==> config.mk <==
export PLATFORM = ihp-sg13g2
export DESIGN_NAME = rr_packet_arbiter
export DESIGN_NICKNAME = d
export VERILOG_FILES = /design/src/rtl/rr_packet_arbiter.sv
export SDC_FILE = /design/constraint.sdc
export NUM_CORES = 1
export LEC_CHECK = 0
export BUFFER_PORTS_ARGS = -buffer_cell sg13g2_buf_2
export CAP_MARGIN = 40
export CORE_UTILIZATION = 35
export CTS_BUF_LIST = sg13g2_buf_16
export DETAILED_ROUTE_END_ITERATION = 12
export PLACE_DENSITY = 0.59
export SLEW_MARGIN = 15
export SYNTH_ARGS = -nofsm -noshare
export SYNTH_HDL_FRONTEND = slang
export SYNTH_SLANG_ARGS = --single-unit
==> constraint.sdc <==
create_clock -name clk -period 6.79 [get_ports clk]
set_input_delay 0.679 -clock clk [delete_from_list [all_inputs] [get_ports clk]]
set_output_delay 0.679 -clock clk [all_outputs]
set_load 0.01 [all_outputs]
==> src/rtl/rr_packet_arbiter.sv <==
// rtl/rr_packet_arbiter.sv - round-robin output-port arbiter holding grant for a whole wormhole packet
module rr_packet_arbiter #(
  parameter int                NPORTS      = 5,
  parameter int                LEN_W       = 12,
  parameter int                TYPE_W      = 3,
  parameter logic [TYPE_W-1:0] HEADER_CODE = 3'b001,
  parameter logic [TYPE_W-1:0] TAIL_CODE   = 3'b100
) (
  input  logic                     clk,
  input  logic                     rst,
  input  logic [NPORTS-1:0]        req,
  input  logic [NPORTS*TYPE_W-1:0] flit_type,
  input  logic [NPORTS*LEN_W-1:0]  length,
  input  logic                     fire,
  output logic [NPORTS-1:0]        grant,
  output logic                     idle,
  output logic [LEN_W-1:0]         remaining,
  output logic                     len_err
);
  localparam int IDX_W = (NPORTS > 1) ? $clog2(NPORTS) : 1;

  typedef enum logic {S_IDLE, S_LOCKED} state_t;

  state_t             state_q, state_d;
  logic [IDX_W-1:0]   last_q, last_d, win_q, win_d;
  logic [NPORTS-1:0]  grant_d, mask;
  logic [LEN_W-1:0]   rem_d, load_len;
  logic               len_err_d, do_release, load;
  logic [IDX_W-1:0]   base, load_idx;
  logic [IDX_W:0]     pick;
  logic [TYPE_W-1:0]  cur_type;

  // Headers are recognised upstream; the length field is simply sampled at grant time.
  logic unused_hdr;
  assign unused_hdr = ^HEADER_CODE;

  // Returns {found, index} of the first set bit of r searching base+1, base+2, ... modulo NPORTS.
  function automatic logic [IDX_W:0] rr_pick(input logic [NPORTS-1:0] r, input logic [IDX_W-1:0] b);
    logic [IDX_W:0] res;
    int             idx;
    res = '0;
    for (int k = NPORTS; k >= 1; k--) begin
      idx = (int'(b) + k) % NPORTS;
      if (r[idx]) res = {1'b1, IDX_W'(idx)};
    end
    return res;
  endfunction

  always_comb begin
    state_d    = state_q;
    last_d     = last_q;
    win_d      = win_q;
    grant_d    = grant;
    rem_d      = remaining;
    len_err_d  = 1'b0;
    do_release = 1'b0;
    load       = 1'b0;
    base       = last_q;
    mask       = req;
    // While locked, a release re-arbitrates with the current winner excluded and at lowest priority.
    if (state_q == S_LOCKED) begin
      base = win_q;
      mask = req & ~(NPORTS'(1) << win_q);
    end
    pick     = rr_pick(mask, base);
    load_idx = pick[IDX_W-1:0];
    cur_type = flit_type[int'(win_q)*TYPE_W +: TYPE_W];

    unique case (state_q)
      S_IDLE: load = pick[IDX_W];
      S_LOCKED: begin
        if (fire) begin
          if (cur_type == TAIL_CODE || remaining == LEN_W'(1)) begin
            do_release = 1'b1;
            len_err_d  = (remaining == LEN_W'(1)) && (cur_type != TAIL_CODE);
          end else begin
            rem_d = remaining - LEN_W'(1);
          end
        end else if (!req[win_q]) begin
          do_release = 1'b1;
        end
        if (do_release) begin
          last_d = win_q;
          if (pick[IDX_W]) begin
            load = 1'b1;
          end else if (req[win_q]) begin
            load     = 1'b1;
            load_idx = win_q;
          end else begin
            state_d = S_IDLE;
            grant_d = '0;
            rem_d   = '0;
          end
        end
      end
      default: state_d = S_IDLE;
    endcase

    load_len = length[int'(load_idx)*LEN_W +: LEN_W];
    if (load) begin
      state_d = S_LOCKED;
      win_d   = load_idx;
      grant_d = NPORTS'(1) << load_idx;
      rem_d   = (load_len == '0) ? LEN_W'(1) : load_len;
    end
  end

  always_ff @(posedge clk) begin
    if (rst) begin
      state_q   <= S_IDLE;
      last_q    <= IDX_W'(NPORTS - 1);
      win_q     <= '0;
      grant     <= '0;
      idle      <= 1'b1;
      remaining <= '0;
      len_err   <= 1'b0;
    end else begin
      state_q   <= state_d;
      last_q    <= last_d;
      win_q     <= win_d;
      grant     <= grant_d;
      idle      <= (state_d == S_IDLE);
      remaining <= rem_d;
      len_err   <= len_err_d;
    end
  end
endmodule

* After elaboration in Yosys (flattened, before gate mapping) *
Index checks and enable logic that the tools add are counted.

storage, ports and cells
  bits in registers = 26
  output and inout port bits = 19
  logic and storage cells = 101

cells by class
  $add $sub $neg = 6
  $mul = 2
  div/mod/pow operators = 5
  $lt $le $gt $ge = 6
  equal/unequal tests = 5
  shifts and indexed selects = 4
  mux-type cells = 52
  bitwise operators = 6
  reduce and logical (&&, ||, !) cells = 8

operators by type and width
  operator                 number
  $lt A32 B5 Y1 const B    5
  $mod A32 B4 Y32 const B  5
  $mux W12                 8
  $shiftx A60 B8 Y12       1
  $mux W5                  6
  $mux W1                  21
  $mux W4                  5
  $bmux W1 S3              6
  $mux W3                  5
  $shiftx A15 B6 Y3        1
  $eq A12 B1 Y1 const B    1
  $logic_not A12 Y1        1
  $sub A12 B1 Y12 const B  1
  $mul A3 B2 Y5 const B    2
  $shl A1 B3 Y5 const A    2
  $add A3 B2 Y4 const B    2
  $add A3 B3 Y4 const B    2
  $and A5 B5 Y5            1
  $not A5 Y5               1
  $add A3 B1 Y4 const B    1
  $lt A3 B4 Y1 const B     1
  $ne A2 B2 Y1 const B     2
  $not A1 Y1               4
  $reduce_and A4 Y1        1
  8 further kinds          9

* Logic depth before layout (Yosys ltp) *
Gate-level depths: netlist of run 1.

  depth in word-level cells = 21
  mapped depth = 18
  depth with buffers taken out = 12

* Least setup slack after synthesis of run 1 *
Ideal clock, no wire load.

  kind = input to register
  from = input req[3]
  to = register remaining[0]
  setup time = 0.127 ns
  data arrival time = 2.231 ns
  data required time = 6.663 ns
  setup slack = 4.432 ns
  cell stages on the path = 13
  path through = inv_1 > a21oi_1 > a221oi_1 > o21ai_1 > nor2_1 > a22oi_1 > buf_4 > nor3_2 > or2_1 > buf_8 > mux4_1 > or4_1 > o21ai_1

on the way
  cells in the longest elaborated chain, start to end = 19

RTL lines
  element                                     RTL line  source
  from (decl)                                 11        input logic [NPORTS-1:0] req,
  $and A5 B5 Y5                               63        mask = req & ~(NPORTS'(1) << win_q);
  $mux W5                                     61        if (state_q == S_LOCKED) begin
  $bmux W1 S3                                 44        if (r[idx]) res = {1'b1, IDX_W'(idx)};
  $mux W1 (implied by the code) (2 in a row)  44
  $mux W4 (5 in a row)                        44
  $mux W3                                     86        end else if (req[win_q]) begin
  $mux W3                                     84        if (pick[IDX_W]) begin
  $mux W3                                     82        if (do_release) begin
  $mux W3                                     69        unique case (state_q)
  $mul A3 B2 Y5                               99        load_len = length[int'(load_idx)*LEN_W +: LEN_W];
  $shiftx A60 B8 Y12                          99
  $logic_not A12 Y1                           104       rem_d = (load_len == '0) ? LEN_W'(1) : load_len;
  $mux W12                                    104
  $mux W12                                    100       if (load) begin
  to (signal assigned)                        123       remaining <= rem_d;
  to (decl)                                   17        output logic [LEN_W-1:0] remaining,

Parallel ways exist; a longest one is shown, timed or not. The select of a mux whose other input is x is not followed.
A chain may end at the register's enable or synchronous reset.

* Worst setup path after layout of run 1 *
  from = register state_q
  to = register remaining[0]

on the way
  cells in the longest elaborated chain, start to end = 20

RTL lines
  element                                     RTL line  source
  from (decl)                                 24        state_t state_q, state_d;
  from (signal assigned)                      118       state_q <= state_d;
  $mux W3                                     61
  $add A3 B3 Y4                               43        idx = (int'(b) + k) % NPORTS;
  $mod A32 B4 Y32                             43
  $bmux W1 S3                                 44
  $mux W1 (implied by the code) (2 in a row)  44
  $mux W4 (5 in a row)                        44
  $mux W3                                     86
  $mux W3                                     84
  $mux W3                                     82
  $mux W3                                     69
  $mul A3 B2 Y5                               99
  $shiftx A60 B8 Y12                          99
  $logic_not A12 Y1                           104
  $mux W12                                    104
  $mux W12                                    100

Parallel ways exist; a longest one is shown, timed or not. The select of a mux whose other input is x is not followed.

==> key figures, run 1 <==
Timing
  • Period Utilization, post-route: 0.480
  • Clk_skew: 0.00148 ns
  • Final Hold Viols: 0
  • Unrepaired setup endpoints after global routing: false
  • Final setup TNS: 0 ns
  • Max-slew headroom: 0.843
  • Final hold slack: 0.308 ns
  • Endpoints failing setup: 0
  • Fin crit period: 3.26 ns
  • Peak Freq: 307 MHz
  • Final worst slack: 3.53 ns
  • Worst Max-Slew Pin Slew: 0.395 ns
  • Max-fanout violation count: 0
  • Max Slew Vio Count: 0

Cells and area
  • Post-route insts no fill: 545
  • # fillers: 1,042
  • Net count, final: 628
  • Sequential Area: 1270 µm²
  • Layout area overhead: 19.7%
  • Share of layout cells above drive strength 1: 0.215
  • Multi-input logic area: 3760 µm²
  • N_diodes: 0
  • Post-route cell area: 6730 µm²

CTS
  • Cts hold-fix bufs: 0
  • Reg clk slew, reported paths: 0.02 ns
  • Clk Tree Root Cell: buf_16
  • Clk sinks: 26
  • # H-tree levels: 2
  • TritonCTS clock tree: done
  • Number of CTS-inserted buffers: 5
  • Clock Latency Late Sink: 0.14 ns
  • Post-CTS Setup Bufs: 0
  • Clock buffer depth: 2
  • Post_cts resized: 0

Synthesis
  • Yosys warns: 1
  • Top_reg_cell synth: dfrbpq_1
  • Post-synth top cells: nor2_1, nand2_1, inv_1, o21ai_1, a21oi_1
  • Mapped Area: 5620 µm²
  • Mapped Cells: 419
  • Synth cell types: 38
  • Largest area contributor in the netlist: dfrbpq_1
  • Syn_area_per_cell: 13.4 µm²
  • Seq/Total Area, Yosys: 0.227
  • Proportion of netlist area held by the largest area contributor: 0.227
  • Dominant cell by count in the synthesized netlist: nor2_1
  • FF+latch count, synth: 26
  • Largest cells by area after synthesis: dfrbpq_1, mux4_1, mux2_1

Setup path
  • CP Data Required Time: 6.80 ns
  • Worst path cell trace: buf_1, buf_1, nor2b_1, a21o_1, a22oi_1, o21ai_1, o21ai_1, a22oi_1, nor3_2, nor2_1, buf_1, buf_1, mux2_1, mux4_1, or4_1, o21ai_1
  • Crit path from: state_q
  • CP top delay family: compound AO/OA/AOI/OAI gates
  • Slowest stage delay, CP: 0.33 ns
  • Setup Crit Path Kind: reg -> reg
  • CP max-delay cell: a22oi_1
  • Worst r2r src: state_q
  • CP arrival: 3.27 ns
  • Worst path most repeated cell: buf_1
  • Nature of the critical path endpoint: flip-flop
  • Crit-path max FO: 8
  • Buf/Inv on CP: 4
  • R2R Setup Slk: 3.53 ns
  • CP startpoint kind: flip-flop

Global routing
  • Pin count of the biggest net entering global routing: 9
  • Initial antenna violation count: 0
  • Total gr overflow: 0
  • First-pass GRT wire length: 23.0 mm
  • Total Routing Usage GR: 0.0758
  • Number of global-route vias before repair: 3,585

Placement
  • I/O Buffers: 101
  • HPWL after DPL: 12.5 mm
  • Placed cell area: 6490 µm²
  • Final GP Congestion: 0.591
  • Placed Cells: 538
  • DP Worst Slack: 3.48 ns

Floorplanning
  • Initial core utilization: 0.357
  • Die Area: 26,100 µm²
  • Die Width: 162 µm
  • Row cnt: 33
  • TAP cells: 0
  • Core Region: 15,700 µm²
  • Die Span Y: 162 µm
  • IO Count: 102

Flow run
  • Max-Cap Viols: 0

Power and ir drop
  • Static Leakage: 591 nW
  • IR drop worst, VDD: 1.82 mV
  • Power Dens Cells: 167 nW/µm²

Route
  • Drt total wl: 14.7 mm
  • DR pass1 iterations: 4
  • Via density: 6.21
  • Initial DRC Count: 299
  • Total number of vias: 3,384
  • Final ANT Viol Nets: 0
  • Drt wl/cell: 27.0 µm
  • DRC viols: 0

Hold path
  • Tightest Hold Check Type: reg -> reg
  • Hold Crit Start: grant[2]

Outcome
  • Status: complete, no violations
## state kept, by name, summed over array words and instances, names as in the netlist
register	cells
remaining	12
grant	5
last_q	3
win_q	3
idle	1
len_err	1
state_q	1
## cells by family (layout without fill, tap and decap cells)
kind of cell | after synthesis | in the layout | synth area share
buf+inv | 62 | 163 | 0.102
compound gates | 106 | 106 | 0.199
xor+xnor | 2 | 2 | 0.00517
simple gates | 185 | 185 | 0.296
other cells | 1 | 26 | 0.00129
mux | 37 | 37 | 0.169
flops | 26 | 26 | 0.227
## worst reg2reg max path: cells and delay by family, from the launching register on
family	cells	stage delay, ns
buffers and inverters	4	0.75
AO/OA/AOI/OAI	6	0.93
flip-flops	1	0.24
AND/OR/NAND/NOR	4	0.79
multiplexers	2	0.41
## power breakdown
group          total (mW)  internal, mW  switching [mW]
clock network       0.155         0.108          0.0463
registers           0.314         0.280          0.0342
logic               0.657         0.315           0.343
total                1.13         0.702           0.423
## layer usage
layer   wire (µm)  track usage  vias up
Metal1          -            -     1761
Metal2       6990        0.170     1531
Metal3       7300        0.134       92
Metal5          0            0        -
Metal4        435      0.00330        0
## final cells by class
class	instances	share of cell area
Multi-Input combinational cell	330	0.560
Tie cell	26	0.0281
Sequential cell	26	0.189
Timing Repair Buffer	126	0.163
Clock inverter	2	0.00162
Inverter	30	0.0243
Clock buffer	5	0.0337
## metrics by stage
stage / total power, mW / util
6_report: 1.13 / 0.427
3_3_place_gp: 0.967 / 0.412
4_1_cts: 1.13 / 0.427
3_5_place_dp: 0.969 / 0.412
2_1_floorplan: 0.840 / -
5_1_grt: 1.20 / 0.427
## cells in the final DEF (no fill, tap or decap), drive strengths merged, types with 15 or more instances in the layout
| master | netlist | layout |
|---|---|---|
| buf | 32 | 131 |
| nor2 | 49 | 49 |
| nand2 | 35 | 35 |
| inv | 30 | 32 |
| o21ai | 30 | 30 |
| a21oi | 29 | 29 |
| dfrbpq | 26 | 26 |
| tiehi | 1 | 26 |
| mux2 | 23 | 23 |
| a22oi | 22 | 22 |
| nand3 | 16 | 16 |
| nand2b | 15 | 15 |
## final timing paths
check / to / cells after the start
setup / recovery: remaining[0] / 16
hold / removal: grant[2] / 2
setup reg to reg: remaining[0] / 16
hold reg to reg: grant[2] / 2
Note: power is estimated with default switching activity, not from simulation.
==> run 2, diff against run 1 <==
- PLACE_DENSITY: 0.59 -> 0.61
- clock period: 6.79 -> 2.8 ns (I/O delays scaled with it)
==> key figures, run 2 (synthesis results as in run 1) <==
Global routing
  • Total gr overflow: 0 (unchanged)
  • First-pass GRT wire length: 22.9 mm (-0.53%)
  • Metal3 Usage GRT: 0.132 (-0.00227)
  • Grt Metal4 use: 0.000868 (-0.00243)
  • Initial antenna violation count: 0 (unchanged)
  • Grt Metal2 use: 0.171 (+0.00191)
  • Gr busiest metal: Metal2
  • Total Routing Usage GR: 0.0750 (-0.000758)
  • Pin count of the biggest net entering global routing: 9 (unchanged)
  • Number of global-route vias before repair: 3,598 (+0.36%)

Power and ir drop
  • Switching share of power: 0.372 (-0.00423)
  • Static Leakage: 581 nW (-1.6%)
  • Power Dens Cells: 402 nW/µm² (+140%)
  • IR drop worst, VDD: 5.15 mV (+180%)
  • Internal power: 1.74 mW (+150%)
  • Switching power: 1.03 mW (+140%)
  • Combinational fraction of design power: 0.588 (+0.004)
  • Flop pwr share: 0.276 (-0.003)
  • Clock Power Share: 0.136 (-0.002)

Route
  • Drt total wl: 14.8 mm (+0.41%)
  • DRC viols: 0 (unchanged)
  • Drt wl/cell: 26.4 µm (-2.1%)
  • DR pass1 iterations: 4 (unchanged)
  • Final ANT Viol Nets: 0 (unchanged)
  • WL Metal3: 7.22 mm (-1.0%)
  • Via density: 6.18 (-0.46%)
  • DR WL Metal4: 378 µm (-13%)
  • DRT Metal2 WL: 7.18 mm (+2.7%)
  • Initial DRC Count: 234 (-22%)
  • Total number of vias: 3,455 (+2.1%)

Timing
  • Worst Max-Slew Pin Slew: 0.361 ns (-0.0342 ns)
  • Max Slew Vio Count: 0 (unchanged)
  • Final hold slack: 0.311 ns (+0.00354 ns)
  • Final Hold Viols: 0 (unchanged)
  • Period Utilization, post-route: 0.933 (+0.452)
  • Fin crit period: 2.61 ns (-0.649 ns)
  • Endpoints failing setup: 0 (unchanged)
  • Peak Freq: 383 MHz (+25%)
  • Final setup TNS: 0 ns (unchanged)
  • Max-fanout violation count: 0 (unchanged)
  • Max-slew headroom: 0.856 (+0.0137)
  • Clk_skew: 0.00262 ns (+0.00114 ns)
  • Final worst slack: 0.188 ns (-3.34 ns)

Setup path
  • Buf/Inv on CP: 2 (-2)
  • R2R Setup Slk: 0.19 ns (-3.34 ns)
  • CP startpoint kind: flip-flop
  • CP arrival: 2.62 ns (-0.65 ns)
  • Nature of the critical path endpoint: flip-flop
  • CP max-delay cell: mux4_1
  • CP Data Required Time: 2.81 ns (-3.99 ns)
  • Crit-path max FO: 8 (unchanged)
  • CP top delay family: simple AND/OR/NAND/NOR gates
  • Setup Crit Path Kind: reg -> reg
  • Worst path cell trace: buf_1, nor2b_2, a21oi_2, a221oi_1, o21ai_1, nor2_1, a22oi_1, buf_1, nor3_2, or2_2, mux4_1, or4_1, o21ai_1
  • Slowest stage delay, CP: 0.30 ns (-0.03 ns)

Cells and area
  • # fillers: 1,047 (+0.48%)
  • Biggest regs: remaining (12), grant (5)
  • Post-route cell area: 6870 µm² (+2.1%)
  • Layout area overhead: 22.2%
  • Register with the most flip-flops: remaining
  • Post-layout util: 0.436 (+0.00887)
  • Multi-input logic area: 3790 µm² (+0.72%)
  • Leading cell types in the layout, fill and taps excluded: buf_2, nor2_1, nand2_1
  • Share of layout cells above drive strength 1: 0.233 (+0.0179)
  • Max reg flops: 12 (unchanged)
  • Most common cell after layout, fill and taps aside: buf_2
  • N_diodes: 0 (unchanged)
  • Sequential Area: 1270 µm² (unchanged)
  • Net count, final: 642 (+2.2%)

CTS
  • Clock buffer depth: 2 (unchanged)
  • # H-tree levels: 2 (unchanged)
  • Clock Latency Late Sink: 0.14 ns (about the same)
  • Cts hold-fix bufs: 0 (unchanged)
  • Reg clk slew, reported paths: 0.02 ns (about the same)
  • Clk sinks: 26 (unchanged)
  • Clk Tree Root Cell: buf_16
  • Number of CTS-inserted buffers: 5 (unchanged)
  • TritonCTS clock tree: done

Floorplanning
  • Row cnt: 33 (unchanged)
  • IO Count: 102 (unchanged)
  • TAP cells: 0 (unchanged)
  • Die Span Y: 162 µm (unchanged)
  • Die Width: 162 µm (unchanged)
  • Core Region: 15,700 µm² (unchanged)
  • Die Area: 26,100 µm² (unchanged)
  • Initial core utilization: 0.357 (unchanged)

Outcome
  • Status: complete, no violations

Placement
  • I/O Buffers: 101 (unchanged)
  • Final GP Congestion: 0.565 (-4.4%)
  • DP Worst Slack: 0.0306 ns (-3.44 ns)
  • HPWL after DPL: 12.6 mm (+1.2%)
  • Placed cell area: 6590 µm² (+1.6%)

Hold path
  • Tightest Hold Check Type: reg -> reg

Flow run
  • Max-Cap Viols: 0 (unchanged)
-- run 2: cell count changes in the layout (fill, tap and decap cells not counted), sizes merged --
cell / delta
buf: +14
-- run 2: power by group through the flow --
stage,Sequential (mW),Clock (mW),Combinational [mW]
finish,0.763,0.377,1.62
global route,0.781,0.397,1.77
CTS,0.765,0.381,1.60
detailed placement,0.769,0,1.59
global placement,0.767,0,1.59
floorplan,0.752,0,1.29
-- run 2: timing repair --
action / in CTS / in global routing
gates resized for setup: 0 / 8
setup buffers: 0 / 1
setup endpoints to repair: 0 / 12
-- run 2: through the flow --
stage          power, mW  instances
3_3_place_gp        2.36        551
3_5_place_dp        2.36        551
5_1_grt             2.95        559
6_report            2.76        559
4_1_cts             2.75        558
2_1_floorplan       2.04        444
-- run 2: worst reg2reg max path: stages (launching register included) --
cell	delay, ns
dfrbpq_1	0.26
buf_1	0.15
nor2b_2	0.21
a21oi_2	0.15
a221oi_1	0.22
o21ai_1	0.13
nor2_1	0.08
a22oi_1	0.10
buf_1	0.17
nor3_2	0.17
or2_2	0.24
mux4_1	0.30
or4_1	0.21
o21ai_1	0.08
-- run 2: cell type report --
type                    instances  area share
clock buffers                   5      0.0330
repair buffers                140       0.176
flip-flops and latches         26       0.186
inverters                      30      0.0238
clock inverters                 2     0.00159
multi-input cells             330       0.552
tie cells                      26      0.0275
-- run 2: final timing paths --
kind / from / endpoint / depth (start not counted)
worst max-delay path: state_q / remaining[0] / 13
worst min-delay path: grant[3] / grant[3] / 2
worst max register to register: state_q / remaining[0] / 13
worst min register to register: grant[3] / grant[3] / 2
-- run 2: layer usage --
layer / part of all wire / vias up
Metal5: 0.00020 / -
Metal4: 0.026 / 2
Metal3: 0.49 / 89
Metal2: 0.49 / 1570
Metal1: - / 1794
==> run 3, diff against run 2 <==
- PLACE_DENSITY: 0.61 -> 0.63
==> key figures, run 3 (synthesis results as in run 1) <==
Global routing
  • Total Routing Usage GR: 0.0774 (+0.00243)
  • Initial antenna violation count: 0 (unchanged)
  • Number of global-route vias before repair: 3,676 (+2.2%)
  • Pin count of the biggest net entering global routing: 9 (unchanged)
  • Total gr overflow: 0 (unchanged)
  • First-pass GRT wire length: 23.6 mm (+3.2%)

Route
  • DRC viols: 0 (unchanged)
  • Drt total wl: 15.0 mm (+1.5%)
  • Final ANT Viol Nets: 0 (unchanged)
  • Via density: 6.30 (+2.0%)
  • Total number of vias: 3,535 (+2.3%)
  • DR pass1 iterations: 4 (unchanged)
  • Drt wl/cell: 26.8 µm (+1.2%)
  • Initial DRC Count: 220 (-6.0%)

Placement
  • DP Worst Slack: 0.108 ns (+0.0769 ns)
  • Final GP Congestion: 0.588 (+4.1%)
  • HPWL after DPL: 12.7 mm (+0.97%)
  • I/O Buffers: 101 (unchanged)
  • Placed cell area: 6600 µm² (+0.14%)

Setup path
  • Nature of the critical path endpoint: flip-flop
  • CP startpoint kind: flip-flop
  • Setup Crit Path Kind: reg -> reg
  • Crit-path max FO: 7 (-1)
  • Worst path cell trace: mux2_1, buf_1, nand2b_2, mux2_1, a21oi_1, nor2_1, a22oi_1, buf_1, nor3_1, nor2_1, buf_4, buf_1, mux4_1, a221oi_1, nor2_1
  • CP max-delay cell: mux4_1
  • CP top delay family: multiplexers
  • CP arrival: 2.62 ns (about the same)
  • CP Data Required Time: 2.81 ns (about the same)
  • Slowest stage delay, CP: 0.30 ns (about the same)
  • Buf/Inv on CP: 4 (+2)

Cells and area
  • Share of layout cells above drive strength 1: 0.230 (-0.00261)
  • Layout area overhead: 22.4%
  • Post-route cell area: 6880 µm² (+0.16%)
  • Most common cell after layout, fill and taps aside: buf_2
  • Leading cell types in the layout, fill and taps excluded: buf_2, nor2_1, nand2_1
  • Max reg flops: 12 (unchanged)
  • Biggest regs: remaining (12), grant (5)
  • # fillers: 1,004 (-4.1%)
  • N_diodes: 0 (unchanged)
  • Register with the most flip-flops: remaining
  • Net count, final: 644 (+0.31%)
  • Post-layout util: 0.437 (+0.000691)

CTS
  • TritonCTS clock tree: done
  • Clock Latency Late Sink: 0.14 ns (about the same)
  • Clock buffer depth: 2 (unchanged)
  • Cts hold-fix bufs: 0 (unchanged)
  • # H-tree levels: 2 (unchanged)
  • Reg clk slew, reported paths: 0.02 ns (about the same)
  • Clk sinks: 26 (unchanged)
  • Number of CTS-inserted buffers: 5 (unchanged)
  • Clk Tree Root Cell: buf_16

Power and ir drop
  • Flop pwr share: 0.277 (about the same)
  • Internal power: 1.74 mW (+0.35%)
  • Switching power: 1.04 mW (+0.84%)
  • Static Leakage: 586 nW (+0.93%)
  • Total chip power: 2.78 mW (+0.53%)
  • Power Dens Cells: 404 nW/µm² (+0.37%)
  • IR drop worst, VDD: 4.94 mV (-4.2%)
  • Switching share of power: 0.373 (+0.00116)
  • Clock Power Share: 0.136 (about the same)
  • Combinational fraction of design power: 0.587 (about the same)

Timing
  • Unrepaired setup endpoints after global routing: true
  • Period Utilization, post-route: 0.931 (-0.00169)
  • Final Hold Viols: 0 (unchanged)
  • Max-fanout violation count: 0 (unchanged)
  • Final hold slack: 0.289 ns (-0.0224 ns)
  • Peak Freq: 384 MHz (+0.18%)
  • Final worst slack: 0.193 ns (+0.00474 ns)
  • Max Slew Vio Count: 0 (unchanged)
  • Endpoints failing setup: 0 (unchanged)
  • Clk_skew: 0.00169 ns (-0.000928 ns)
  • Max-slew headroom: 0.855 (about the same)
  • Fin crit period: 2.61 ns (-0.00474 ns)
  • Worst Max-Slew Pin Slew: 0.363 ns (+0.00190 ns)

Floorplanning
  • Core Region: 15,700 µm² (unchanged)
  • Die Span Y: 162 µm (unchanged)
  • Die Width: 162 µm (unchanged)
  • TAP cells: 0 (unchanged)
  • IO Count: 102 (unchanged)
  • Initial core utilization: 0.357 (unchanged)
  • Row cnt: 33 (unchanged)
  • Die Area: 26,100 µm² (unchanged)

Flow run
  • Max-Cap Viols: 0 (unchanged)

Hold path
  • Tightest Hold Check Type: in -> reg

Outcome
  • Status: complete, no violations
==> run 3: through the flow <==
step / setup TNS (ns) / instances
2_1_floorplan: 0 / 444
3_3_place_gp: 0 / 551
3_5_place_dp: 0 / 551
4_1_cts: 0 / 558
5_1_grt: -0.0331 / 561
6_report: 0 / 561
==> run 3: final timing paths <==
| kind | start | end | slack, ns | depth (start not counted) |
|---|---|---|---|---|
| setup / recovery | state_q | remaining[10] | 0.19 | 15 |
| hold / removal | rst | remaining[6] | 0.29 | 2 |
| setup reg to reg | state_q | remaining[10] | 0.19 | 15 |
| hold reg to reg | grant[2] | grant[2] | 0.32 | 2 |
==> run 3: metal layers <==
metal / GRT usage / vias up / routed length (µm)
Metal2: 0.178 / 1639 / 7160
Metal5: 0 / - / 0
Metal1: - / 1799 / -
Metal4: 0.000695 / 0 / 467
Metal3: 0.136 / 97 / 7380
==> run 3: what timing repair did <==
action                                  in CTS  in global routing
endpoints found under the setup margin       0                 10
setup buffers                                0                  3
resized for setup                            0                  4
==> run 3: cell type report <==
type / instances / area (µm²) / area share
Clock inverter: 2 / 10.9 / 0.00158
Multi-Input combinational cell: 330 / 3780 / 0.550
Tie cell: 26 / 189 / 0.0274
Sequential cell: 26 / 1270 / 0.185
Clock buffer: 5 / 227 / 0.0330
Timing Repair Buffer: 142 / 1230 / 0.179
Inverter: 30 / 163 / 0.0237
==> run 3: power by group through the flow <==
stage               Sequential [mW]  Clock (mW)  Combinational, mW
CTS                           0.769       0.382               1.61
detailed placement            0.773           0               1.60
global route                  0.784       0.397               1.79
floorplan                     0.752           0               1.29
finish                        0.769       0.379               1.63
global placement              0.773           0               1.59
==> run 3: worst register-to-register path, stage by stage, from the launching register on <==
cell and delay [ns]:
dfrbpq_1 0.21, mux2_1 0.24, buf_1 0.15, nand2b_2 0.19, mux2_1 0.17, a21oi_1 0.12, nor2_1 0.07, a22oi_1 0.17
buf_1 0.18, nor3_1 0.08, nor2_1 0.09, buf_4 0.14, buf_1 0.19, mux4_1 0.30, a221oi_1 0.13, nor2_1 0.06
